File: config.mk
export PLATFORM = ihp-sg13g2
export DESIGN_NAME = sonic_irq_gen
export DESIGN_NICKNAME = d
export VERILOG_FILES = /design/src/rtl/sonic_constants.sv /design/src/rtl/sonic_irq_pkg.sv /design/src/rtl/sonic_irq_prg_reg.sv /design/src/rtl/sonic_irq_gen.sv
export SDC_FILE = /design/constraint.sdc
export NUM_CORES = 1
export LEC_CHECK = 0
export BUFFER_PORTS_ARGS = -buffer_cell sg13g2_buf_4
export CAP_MARGIN = 20
export CELL_PAD_IN_SITES_DETAIL_PLACEMENT = 0
export CELL_PAD_IN_SITES_GLOBAL_PLACEMENT = 1
export CORE_UTILIZATION = 42
export DETAILED_ROUTE_END_ITERATION = 10
export HOLD_SLACK_MARGIN = 0.15
export PLACE_DENSITY = 0.86
export SYNTH_ARGS = -nofsm -noshare
export SYNTH_HDL_FRONTEND = slang
export SYNTH_HIERARCHICAL = 1
export SYNTH_SLANG_ARGS = --single-unit
File: constraint.sdc
create_clock -name clk_in -period 2.9 [get_ports clk_in]
set_input_delay 0.145 -clock clk_in [delete_from_list [all_inputs] [get_ports clk_in]]
set_output_delay 0.145 -clock clk_in [all_outputs]
set_load 0.01 [all_outputs]
File: src/rtl/sonic_constants.sv
// rtl/sonic_constants.sv - shared register address map for the sonic PCIe block
// Purpose: register addresses decoded by the sonic register clients.
// Ports: none (package).
package sonic_constants;

   localparam logic [7:0] SONIC_REG_CNTL_DW0 = 8'h20;
   localparam logic [7:0] SONIC_REG_CNTL_DW1 = 8'h21;
   localparam logic [7:0] SONIC_REG_CNTL_DW2 = 8'h22;
   localparam logic [7:0] SONIC_REG_CNTL_DW3 = 8'h23;

endpackage

File: src/rtl/sonic_irq_pkg.sv
// rtl/sonic_irq_pkg.sv - types and constants for the sonic interrupt generator
// Purpose: FSM state encoding, CNTL_DW0 field positions and TLP fmt bytes.
// Ports: none (package).
package sonic_irq_pkg;

   typedef enum logic [1:0] {
      IDLE     = 2'd0,
      START_TX = 2'd1,
      MWR_REQ  = 2'd2,
      MWR_DV   = 2'd3
   } irq_state_e;

   localparam int DW0_EN_BIT     = 0;
   localparam int DW0_THRESH_LSB = 8;
   localparam int DW0_THRESH_W   = 8;

   localparam logic [7:0] FMT_4DW_MWR = 8'h60;
   localparam logic [7:0] FMT_3DW_MWR = 8'h40;

endpackage

File: src/rtl/sonic_irq_prg_reg.sv
// rtl/sonic_irq_prg_reg.sv - CNTL_DW0..DW3 register file for the interrupt generator
// Purpose: captures irq_prg_* writes and decodes the DW0 fields.
// Ports:
//   clk_in, rstn                       clock, async active-low reset
//   irq_prg_wrena/wrdata/addr          register write port
//   irq_en, thresh                     DW0 fields (thresh 0 reads back as 1)
//   addr_lo, addr_hi                   DW1/DW2 interrupt target address
//   rx_block_size                      DW3 contents
module sonic_irq_prg_reg
   import sonic_constants::*;
   import sonic_irq_pkg::*;
(
   input  logic        clk_in,
   input  logic        rstn,
   input  logic        irq_prg_wrena,
   input  logic [31:0] irq_prg_wrdata,
   input  logic [7:0]  irq_prg_addr,
   output logic        irq_en,
   output logic [7:0]  thresh,
   output logic [31:0] addr_lo,
   output logic [31:0] addr_hi,
   output logic [31:0] rx_block_size
);

   logic       irq_en_q;
   logic [7:0] thresh_q;

   always_ff @(posedge clk_in or negedge rstn) begin
      if (!rstn) begin
         irq_en_q      <= 1'b0;
         thresh_q      <= 8'h0;
         addr_lo       <= 32'h0;
         addr_hi       <= 32'h0;
         rx_block_size <= 32'h0;
      end else if (irq_prg_wrena) begin
         case (irq_prg_addr)
            SONIC_REG_CNTL_DW0: begin
               irq_en_q <= irq_prg_wrdata[DW0_EN_BIT];
               thresh_q <= irq_prg_wrdata[DW0_THRESH_LSB +: DW0_THRESH_W];
            end
            SONIC_REG_CNTL_DW1: addr_lo       <= irq_prg_wrdata;
            SONIC_REG_CNTL_DW2: addr_hi       <= irq_prg_wrdata;
            SONIC_REG_CNTL_DW3: rx_block_size <= irq_prg_wrdata;
            default: ;
         endcase
      end
   end

   assign irq_en = irq_en_q;
   // A zero threshold would fire with nothing to report, so it acts as 1.
   assign thresh = (thresh_q == 8'h0) ? 8'h1 : thresh_q;

endmodule

File: src/rtl/sonic_irq_gen.sv
// rtl/sonic_irq_gen.sv - coalescing MSI-style interrupt generator over the shared TX backend
// Purpose: counts completed RX blocks and, once a batch threshold is reached,
//   issues one single-beat PCIe memory write carrying {0, block_size, reported, seq}.
// Optional feature: SONIC_IRQ_TIMEOUT_EN flushes a partial batch after TIMEOUT_CYCLES idle cycles.
// Ports:
//   clk_in, rstn                                 clock, async active-low reset
//   irq_prg_wrena/wrdata/addr                    register writes from sonic_cmd_ctl
//   rx_block_done                                one pulse per completed RX block
//   rx_block_size, irq_count                     DW3 export, interrupts issued
//   tx_req/desc/dv/dfr/data/err, tx_ack/ws       PCIe TX backend
//   tx_sel, tx_ready_others, tx_busy, tx_ready   TX arbitration
module sonic_irq_gen
   import sonic_irq_pkg::*;
#(
   parameter int TIMEOUT_CYCLES = 125000,
   parameter int PEND_WIDTH     = 16
)(
   input  logic         clk_in,
   input  logic         rstn,
   input  logic         irq_prg_wrena,
   input  logic [31:0]  irq_prg_wrdata,
   input  logic [7:0]   irq_prg_addr,
   input  logic         rx_block_done,
   output logic [31:0]  rx_block_size,
   output logic [31:0]  irq_count,
   output logic         tx_req,
   output logic [127:0] tx_desc,
   output logic         tx_dv,
   output logic         tx_dfr,
   output logic [127:0] tx_data,
   output logic         tx_err,
   input  logic         tx_ack,
   input  logic         tx_ws,
   input  logic         tx_sel,
   input  logic         tx_ready_others,
   output logic         tx_busy,
   output logic         tx_ready
);

   logic                  irq_en;
   logic [7:0]            thresh;
   logic [31:0]           addr_lo, addr_hi;

   irq_state_e            state_q, state_d;
   logic [PEND_WIDTH-1:0] pending_q, reported_q, thresh_w, rep_now;
   logic [PEND_WIDTH:0]   pend_sum;
   logic [31:0]           seq_q, irq_count_q;
   logic [127:0]          desc_q, data_q, desc_d;
   logic                  latch_desc, tx_accept;
   logic                  addr_ok, batch_fire, timeout_fire, fire;

   sonic_irq_prg_reg u_prg_reg (
      .clk_in         (clk_in),
      .rstn           (rstn),
      .irq_prg_wrena  (irq_prg_wrena),
      .irq_prg_wrdata (irq_prg_wrdata),
      .irq_prg_addr   (irq_prg_addr),
      .irq_en         (irq_en),
      .thresh         (thresh),
      .addr_lo        (addr_lo),
      .addr_hi        (addr_hi),
      .rx_block_size  (rx_block_size)
   );

   assign thresh_w   = PEND_WIDTH'(thresh);
   assign rep_now    = (pending_q < thresh_w) ? pending_q : thresh_w;
   // The write must target a non-null, DW-aligned address.
   assign addr_ok    = ({addr_hi, addr_lo} != 64'h0) && (addr_lo[1:0] == 2'b00);
   assign batch_fire = irq_en && (pending_q >= thresh_w) && addr_ok;
   assign fire       = batch_fire || timeout_fire;

`ifdef SONIC_IRQ_TIMEOUT_EN
   logic [31:0] idle_cnt_q;
   logic        waiting;

   assign waiting      = (state_q == IDLE) && (pending_q != '0) && (pending_q < thresh_w) && irq_en;
   assign timeout_fire = waiting && addr_ok && !rx_block_done &&
                         (idle_cnt_q == 32'(TIMEOUT_CYCLES - 1));

   always_ff @(posedge clk_in or negedge rstn) begin
      if (!rstn)
         idle_cnt_q <= 32'h0;
      else if (rx_block_done || fire || !waiting)
         idle_cnt_q <= 32'h0;
      else
         idle_cnt_q <= idle_cnt_q + 32'h1;
   end
`else
   logic unused_timeout_cfg;
   assign unused_timeout_cfg = (TIMEOUT_CYCLES != 0);
   assign timeout_fire       = 1'b0;
`endif

   always_comb begin
      state_d    = state_q;
      tx_ready   = 1'b0;
      tx_req     = 1'b0;
      tx_dv      = 1'b0;
      tx_busy    = 1'b0;
      latch_desc = 1'b0;
      tx_accept  = 1'b0;
      case (state_q)
         IDLE:     if (fire) state_d = START_TX;
         START_TX: begin
            tx_ready = 1'b1;
            if (tx_sel && !tx_ws && !tx_ready_others) begin
               latch_desc = 1'b1;
               state_d    = MWR_REQ;
            end
         end
         MWR_REQ: begin
            tx_req  = 1'b1;
            tx_busy = 1'b1;
            if (tx_ack) begin
               tx_accept = 1'b1;
               state_d   = MWR_DV;
            end
         end
         MWR_DV: begin
            tx_dv   = 1'b1;
            tx_busy = 1'b1;
            if (!tx_ws) state_d = IDLE;
         end
         default: state_d = IDLE;
      endcase
   end

   always_comb begin
      desc_d            = 128'h0;
      desc_d[127:120]   = (addr_hi != 32'h0) ? FMT_4DW_MWR : FMT_3DW_MWR;
      desc_d[105:96]    = 10'd4;
      desc_d[79:72]     = 8'h00;
      desc_d[71:64]     = 8'hFF;
      desc_d[63:0]      = {addr_hi, addr_lo};
   end

   // reported never exceeds pending, so the sum cannot underflow; bit PEND_WIDTH
   // flags an increment past the counter's ceiling.
   assign pend_sum = {1'b0, pending_q} + (PEND_WIDTH+1)'(rx_block_done)
                   - (tx_accept ? {1'b0, reported_q} : '0);

   always_ff @(posedge clk_in or negedge rstn) begin
      if (!rstn) begin
         state_q     <= IDLE;
         pending_q   <= '0;
         reported_q  <= '0;
         seq_q       <= 32'h0;
         irq_count_q <= 32'h0;
         desc_q      <= 128'h0;
         data_q      <= 128'h0;
      end else begin
         state_q   <= state_d;
         pending_q <= pend_sum[PEND_WIDTH] ? '1 : pend_sum[PEND_WIDTH-1:0];
         if (latch_desc) begin
            desc_q     <= desc_d;
            data_q     <= {32'h0, rx_block_size, 32'(rep_now), seq_q};
            reported_q <= rep_now;
         end
         if (tx_accept) begin
            seq_q       <= seq_q + 32'h1;
            irq_count_q <= irq_count_q + 32'h1;
         end
      end
   end

   assign tx_desc   = desc_q;
   assign tx_data   = data_q;
   assign tx_dfr    = 1'b0;
   assign tx_err    = 1'b0;
   assign irq_count = irq_count_q;

endmodule

After elaboration in Yosys (flattened, before gate mapping)

Cells that the tools add are included.

Bits in latches: 0
Memories: 0
Output and inout bits: 326
Memory bits (read-only): 0
Bits of input ports: 48
Logic and storage cells: 65
Flip-flop bits (word level): 364
RAM bits: 0

Bitwise operators: 0
$mul: 0
Equal/unequal tests: 11
Add/sub/neg operators: 4
Shifts and indexed selects: 0
$lt $le $gt $ge: 2
Multiplexer cells: 18
Reductions and logical operators: 18
Divide/modulo/power cells: 0

Operators by type and width:

| kind                                                            | number |
|---|---|
| 32-bit by 1-bit adder with 32-bit output, second input constant | 2 |
| 64-bit nonzero test                                             | 1 |
| 16-bit two-way mux                                              | 3 |
| 8-bit by 6-bit == test with 1-bit output, second input constant | 4 |
| 32-bit nonzero test                                             | 1 |
| 16-bit by 1-bit adder with 17-bit output                        | 1 |
| 17-bit by 16-bit subtractor with 17-bit output                  | 1 |
| 16-bit by 8-bit >= comparator with 1-bit output                 | 1 |
| 16-bit by 8-bit less-than comparator with 1-bit output          | 1 |
| 8-bit logical NOT                                               | 1 |
| 1-bit two-way mux                                               | 8 |
| 2-bit two-way mux                                               | 4 |
| 8-bit two-way mux                                               | 1 |
| 2-bit != test, second input constant                            | 4 |
| 2-bit case mux with 4 select lines                              | 1 |
| 2-bit AND reduction                                             | 4 |
| 6-bit two-way mux                                               | 1 |
| 1-bit logical AND                                               | 5 |
| 2-bit == test, second input constant                            | 2 |
| 2-bit logical NOT                                               | 2 |
| 4-bit AND reduction                                             | 1 |
| 2-bit by 1-bit == test with 1-bit output, second input constant | 1 |
| 1-bit logical NOT                                               | 2 |
| 2-bit OR reduction                                              | 1 |

Longest topological paths before layout

Gate-level depths: netlist (run 1).

Word-level depth: 7
Gate-level depth with buffers: 15

Cells and area by module

Netlist (run 1), hierarchy kept.

By module, submodules not included:

| module            | cells an instance | area each (um^2) | sequential area each (um^2) | times used |
|---|---|---|---|---|
| sonic_irq_gen     | 1,016             | 19,379.3         | 10,777.5                    | 1 |
| sonic_irq_prg_reg | 242               | 7,449.9          | 5,143.8                     | 1 |

Worst setup path after synthesis (run 1)

OpenSTA, ideal clock, no wires.

Kind: flip-flop to flip-flop
Start: register state_q[1]
End: register seq_q[31]
Buffers on the path: 3
Data arrival time: 2.039 ns
Data required time: 2.778 ns
Slack: 0.739 ns
Cell stages (with the launch flop): 13
Cell sequence: dfrbpq_1 > buf_8 > nand3b_1 > buf_4 > buf_8 > or4_1 > nor4_2 > nand4_1 > nor4_2 > nand4_1 > nor4_2 > nand4_1 > xnor2_1

Longest elaborated chain between the ends: 2

Ends and longest elaborated chain:

| element                | RTL line             | RTL |
|---|---|---|
| from (decl)            | sonic_irq_gen.sv:44  | `irq_state_e state_q, state_d;` |
| from (signal assigned) | sonic_irq_gen.sv:152 | `state_q <= state_d;` |
| 2-bit == test          | sonic_irq_gen.sv:102 | `case (state_q)` |
| 1-bit two-way mux      | sonic_irq_gen.sv:102 |  |
| to (signal assigned)   | sonic_irq_gen.sv:160 | `seq_q <= seq_q + 32'h1;` |
| to (decl)              | sonic_irq_gen.sv:47  | `logic [31:0] seq_q, irq_count_q;` |

Every way passes these cells.
A chain may end at the register's enable or synchronous reset.

Final worst setup path (run 1)

Start: input port tx_ack
End: register seq_q[31]

Longest elaborated chain between the ends: 2

Ends and longest elaborated chain:

| element           | RTL line             | RTL |
|---|---|---|
| from (decl)       | sonic_irq_gen.sv:32  | `input logic tx_ack,` |
| 1-bit two-way mux | sonic_irq_gen.sv:114 | `if (tx_ack) begin` |
| 1-bit two-way mux | sonic_irq_gen.sv:102 |  |

Every way passes these cells.

==> impl_results.md, run 1 <==
- Final setup vio count: 0
- Via Count: 9728
- PwrDens: 385 mW/mm2
- Top_reg_cell synth: dfrbpq_1
- Sequential share of the synthesized area: 59.3%
- Router iterations before antenna repair: 5
- CTS Buf Count: 50
- Final Total Pwr: 13.0 mW
- CTS tree: done
- Row cnt: 66
- Synthesized flop and latch total: 325
- Overall routing resource usage: 8.50%
- Syn Inst Count: 1258
- Die area: 0.0828 mm2
- Tmin final: 2610 ps
- Tap cell count: 0
- Area grow syn2layout: 25.5%
- Cell depth of the worst hold path: 3
- Status: finished clean
- Critical Path End Type: flop
- Gr ovfl total: 0
- Slew headroom: 77.8%
- Die width: 288 um
- Crit path DAT: 2800 ps
- Clock-pin slew on the worst setup and hold paths: 30 ps
- Hold WS: 171 ps
- Top cell type's share of synthesized area: 59.3%
- Core area: 0.0630 mm2
- Vias per cell: 5.91
- CTS root buffer: buf_8
- Vias in the first global route: 10600
- Mean Syn Cell Area: 21.3 um2
- Final Util: 53.5%
- First-pass GRT wire length: 81900 um
- Initial antenna violation count: 0
- Startpoint types: primary input
- Placed cells: 1551
- Largest buffer count on any clock path: 3
- Diodes inserted: 0
- Initial Utilization: 42.6%
- # Max-Cap Violations: 0
- Post-synth top area cell: dfrbpq_1
- Setup_tns: 0 ps
- Initial detailed-routing violation count: 377
- Distinct cells, synth: 34
- Top post-synthesis cells by area: dfrbpq_1 59%, mux2_1 16%, buf_1 4.8%
- CP delay by family, top: simple AND/OR/NAND/NOR gates
- Post-CTS resize count: 0
- Nets: 1687
- Worst path cell trace: dlygate4sd3_1, buf_4, nand3b_1, or4_1, nor4_2, nand4_1, nor4_2, nand4_1, nor4_2, nand4_1, xnor2_1
- Slowest stage cell, crit path: dlygate4sd3_1
- Count of pins over their slew limit: 0
- Crit Path Max Fanout: 7
- Non-filler cells, final: 1645
- FMAX: 383 MHz
- Final HPWL DP: 44300 um
- Worst r2r path cells: 9
- Port bufs: 262
- Total stage count of the critical path: 11
- Hold Path Class: in -> reg
- Leak: 2120 nW
- Sink Count: 325
- H-Tree Depth: 3
- Syn Std Cell Area: 0.0268 mm2
- Critical path type: in -> reg
- Clock Latency Late Sink: 320 ps
- Final Wtd Congestion: 0.582
- Synth warn: 4
- CP max stage delay: 360 ps
- Final hold viol count: 0
- I/O pins: 374
- Largest net degree at the start of global routing: 9
- WL final: 55600 um
- Die Height: 288 um
- Worst Skew: 8.39 ps
- Pins over their fanout limit: 0
- Worst slew pin tran: 556 ps
- RSZ-0062 raised after global routing: false
- CP required: 3090 ps
- Max VDD drop: 5430 uV
- Share of layout cells above drive strength 1: 20.2%
- Antenna viol nets, final: 0
- Crit share post-route: 90.0%
- Crit path buf inv count: 2
- Avg WL per Cell: 33.8 um
- DRC Markers: 0
==> registers in the layout (all words and copies together), names as in the netlist <==
signal and count:
tx_desc 66, tx_data 64, irq_count 32, seq_q 32
u_prg_reg/addr_hi 32, u_prg_reg/addr_lo 32, u_prg_reg/rx_block_size 32, pending_q 16
reported_q 8, u_prg_reg/thresh_q 8, state_q 2, u_prg_reg/irq_en 1
==> report_power, final <==
| group | internal, mW | switching, mW |
|---|---|---|
| sequential | 6.71 | 0.283 |
| clock | 2.64 | 1.32 |
| combinational | 1.01 | 1.01 |
| total | 10.4 | 2.61 |
==> synth_stat cells (10+ instances only) <==
cell	n
nand4_1	19
nor4_1	25
and2_1	17
buf_1	179
mux2_1	235
xor2_1	15
o21ai_1	46
xnor2_1	64
or2_1	10
nand2_1	65
a221oi_1	14
nor2b_1	14
inv_1	37
a21oi_1	22
a21o_1	10
nor3_1	13
nor2_1	45
nand3_1	30
nand2b_1	18
dfrbpq_1	325
==> per-stage QoR <==
step | setup WS, ps | instance area (um2)
3_3_place_gp | 486 | 30700
4_1_cts | 278 | 33700
6_report | 290 | 33700
3_5_place_dp | 317 | 30700
5_1_grt | 35.1 | 33700
2_1_floorplan | 739 | 27600
==> routing by layer <==
layer	track usage (%)	routed length [um]	up-vias	share of wire (%)
Metal4	0.0622	593	4	1.1
Metal2	20.3	29600	4501	53
Metal5	0	31	-	0.056
Metal1	-	-	5120	-
Metal3	14.2	25400	103	46
==> worst paths after layout <==
path	from	to	slack, ps
max	tx_ack	seq_q[31]$_DFFE_PN0P_	290
min	irq_prg_addr[0]	u_prg_reg/irq_en$_DFFE_PN0P_	170
max reg2reg	state_q[1]$_DFFE_PN0P_	seq_q[31]$_DFFE_PN0P_	300
min reg2reg	seq_q[6]$_DFFE_PN0P_	seq_q[6]$_DFFE_PN0P_	290
max in group asynchronous	rstn	tx_desc[11]$_DFFE_PN0P_	1520
min in group asynchronous	rstn	u_prg_reg/rx_block_size[20]$_DFFE_PN0P_	440
==> area by class of cell <==
cell class                      count  area (um2)
Tie cell                          111         806
Fill cell                        3215       29300
Clock buffer                       58        2410
Inverter                           37         201
Timing Repair Buffer              414        5240
Multi-Input combinational cell    700        9100
Sequential cell                   325       15900
==> placed cells by master (no fill, tap or decap) <==
cell type	Yosys	routed
dlygate4sd3_1	0	36
and2_1	17	17
inv_1	37	37
mux2_2	2	2
nor3_2	1	1
o21ai_1	46	46
nand3b_1	5	5
nand2b_1	18	18
nor4_1	25	25
tielo	1	111
and4_1	3	3
nand3_1	30	30
a21oi_1	22	22
buf_4	5	262
a21o_1	10	10
buf_16	0	48
or3_1	5	5
xnor2_1	64	64
and3_1	7	7
a221oi_1	14	14
xor2_1	15	15
buf_8	9	10
nor2b_1	14	14
nor2_1	45	45
nand4_1	19	19
nand2_1	65	65
buf_2	2	4
nor3_1	13	13
dfrbpq_1	325	325
or2_1	10	10
or3_2	1	1
nor4_2	4	4
mux2_1	235	235
buf_1	179	112
or4_1	3	3
a22oi_1	7	7
==> worst register-to-register path, delay by kind of cell (launching register included) <==
kind	cells	stage delay [ps]
xor gates and xnor gates	1	130
and+or+nand+nor	8	2090
DFF	1	250
==> cells by family after synthesis <==
logic type,count (synthesis),synth area share (%)
xor+xnor,79,4.27
flops,325,59.3
simple gates,285,9.78
mux,237,16.0
compound gates,99,3.81
buf+inv,232,6.72
other cells,1,0.0271
==> what timing repair did <==
| item | in CTS | in global routing |
|---|---|---|
| setup buffers | 0 | 0 |
| hold endpoints to repair | 108 | 0 |
| hold buffers | 36 | 0 |
| setup endpoints to repair | 0 | 0 |
Power figures use the tool's default switching activity.
==> run 2: changes to the inputs <==
--- a/config.mk
+++ b/config.mk
@@ -5,14 +5,14 @@
 export SDC_FILE = /design/constraint.sdc
 export NUM_CORES = 1
 export LEC_CHECK = 0
-export BUFFER_PORTS_ARGS = -buffer_cell sg13g2_buf_4
 export CAP_MARGIN = 20
 export CELL_PAD_IN_SITES_DETAIL_PLACEMENT = 0
 export CELL_PAD_IN_SITES_GLOBAL_PLACEMENT = 1
 export CORE_UTILIZATION = 42
 export DETAILED_ROUTE_END_ITERATION = 10
+export DONT_BUFFER_PORTS = 1
 export HOLD_SLACK_MARGIN = 0.15
-export PLACE_DENSITY = 0.86
+export PLACE_DENSITY = 0.78
 export SYNTH_ARGS = -nofsm -noshare
 export SYNTH_HDL_FRONTEND = slang
 export SYNTH_HIERARCHICAL = 1
==> impl_results.md, run 2 (synthesis gave the netlist of run 1 again) <==
- Count of pins over their slew limit: 0 (unchanged)
- Slowest stage cell, crit path: nand4_1
- Failing checks: hold timing
- Initial Utilization: 42.6% (unchanged)
- CP required: 3100 ps (about the same)
- Commonest non-fill, non-tap cell in the layout: dfrbpq_1
- Share of layout cells above drive strength 1: 5.15% (-15 points)
- Clock Latency Late Sink: 320 ps (about the same)
- Initial antenna violation count: 0 (unchanged)
- Vias in the first global route: 9287 (-12%)
- Clock-pin slew on the worst setup and hold paths: 30 ps (about the same)
- First-pass GRT wire length: 74800 um (-8.7%)
- Die Height: 288 um (unchanged)
- Worst setup margin: 416 ps (+126 ps)
- RSZ-0062 raised after global routing: false
- Overall routing resource usage: 7.87% (-0.63 points)
- CP max stage delay: 310 ps (-50 ps)
- Final Wtd Congestion: 0.573 (-1.5%)
- Crit path buf inv count: 0 (-2)
- RR Endpoint: seq_q[31]$_DFFE_PN0P_
- Die area: 0.0828 mm2 (unchanged)
- CTS root buffer: buf_8
- PwrDens: 422 mW/mm2 (+9.6%)
- Final HPWL DP: 38700 um (-13%)
- Largest net degree at the start of global routing: 308 (+299)
- Hold WS: -9.67 ps (-181 ps)
- I/O pins: 374 (unchanged)
- Setup_tns: 0 ps (unchanged)
- DRC Markers: 0 (unchanged)
- Critical path type: reg -> reg
- Most frequent cells in the layout: 325 x dfrbpq_1, 235 x mux2_1, 111 x tielo
- Crit path DAT: 2680 ps (-120 ps)
- H-Tree Depth: 3 (unchanged)
- Slew headroom: 64.5% (-13 points)
- Worst slack, placed: 418 ps (+101 ps)
- Tmin final: 2480 ps (-126 ps)
- CTS Buf Count: 50 (unchanged)
- Worst slew pin tran: 890 ps (+334 ps)
- Diodes inserted: 0 (unchanged)
- Fin area: 0.0296 mm2 (-12%)
- Final hold viol count: 2 (+2)
- Worst path cell trace: nand3b_1, or4_1, nor4_2, nand4_1, nor4_2, nand4_1, nor4_2, nand4_1, xnor2_1
- Max reg flops: 66 (unchanged)
- Pins over their fanout limit: 0 (unchanged)
- Die width: 288 um (unchanged)
- Multi-input gate area: 0.00910 mm2 (unchanged)
- CTS tree: done
- Row cnt: 66 (unchanged)
- Leak: 2310 nW (+8.8%)
- Antenna viol nets, final: 0 (unchanged)
- Tap cell count: 0 (unchanged)
- Gr ovfl total: 0 (unchanged)
- Register area: 0.0159 mm2 (unchanged)
- FMAX: 403 MHz (+5.1%)
- Core area: 0.0630 mm2 (unchanged)
- Vias per cell: 6.52 (+10%)
- Crit share post-route: 85.6% (-4.3 points)
- R2R setup slack: 420 ps (+120 ps)
- Final setup vio count: 0 (unchanged)
- Fill cell instance count of the final layout: 3375 (+5.0%)
- Crit Path Max Fanout: 8 (+1)
- Max VDD drop: 9270 uV (+71%)
- Startpoint types: flop
- Nets: 1381 (-18%)
- Port bufs: 0 (-100%)
- Critical Path End Type: flop
- Largest buffer count on any clock path: 3 (unchanged)
- Router iterations before antenna repair: 4 (-1)
- Worst r2r path cells: 9 (unchanged)
- Worst Setup SP: state_q[1]$_DFFE_PN0P_
- Post-CTS resize count: 0 (unchanged)
- Area grow syn2layout: 10.3%
- Hold Path Class: in -> async
- Final Total Pwr: 12.5 mW (-3.7%)
- Initial detailed-routing violation count: 472 (+25%)
- # Max-Cap Violations: 0 (unchanged)
- Avg WL per Cell: 38.8 um (+15%)
- Postcts setup bufs: 0 (unchanged)
- FF-to-FF Start: state_q[1]$_DFFE_PN0P_
- Via Count: 8724 (-10%)
- CP delay by family, top: simple AND/OR/NAND/NOR gates
- Worst Skew: 12.6 ps (+4.26 ps)
- Area after DPL: 0.0265 mm2 (-14%)
- Sink Count: 325 (unchanged)
- Status: complete, but fails checks
- WL final: 52000 um (-6.5%)
## run 2: cell types whose count changed in the layout (fill, tap and decap cells not counted)
| cell | before | now |
|---|---|---|
| buf_4 | 262 | 0 |
| buf_1 | 112 | 65 |
| dlygate4sd3_1 | 36 | 40 |
| buf_2 | 4 | 3 |
## run 2: layout make-up
type / count / area share [%]
tie cells: 111 / 2.72
clock buffers: 58 / 8.16
inverters: 37 / 0.681
flip-flops and latches: 325 / 53.8
repair buffers: 108 / 3.89
multi-input cells: 700 / 30.7
## run 2: repair_timing
item | 4_1_cts | 5_1_grt
endpoints found under the hold margin | 130 | 0
hold buffers | 40 | 0
setup endpoints to repair | 0 | 0
## run 2: through the flow
step	cells	util (%)
floorplan	1368	-
global placement	1238	42.1
detailed placement	1238	42.1
CTS	1336	46.9
global route	1339	47.0
finish	1339	47.0
## run 2: power by group
part	total, mW	internal (mW)	switching (mW)
clock network	3.97	2.64	1.33
logic	1.43	0.660	0.767
registers	7.09	6.71	0.379
total	12.5	10.0	2.47
## run 2: worst max-delay path by stage
stage / slack [ps] / cells past startpoint / to
after floorplan: 740 / 12 / seq_q[31]$_DFFE_PN0P_
after global placement: 490 / 9 / seq_q[31]$_DFFE_PN0P_
after detailed placement: 420 / 9 / seq_q[31]$_DFFE_PN0P_
after CTS: 410 / 9 / seq_q[31]$_DFFE_PN0P_
after global routing: 110 / 9 / seq_q[31]$_DFFE_PN0P_
final: 420 / 9 / seq_q[31]$_DFFE_PN0P_
## run 2: routing by layer
metal	routed length, um	track usage, %
Metal2	27800	18.8
Metal4	506	0.0777
Metal5	9	0
Metal3	23600	13.1
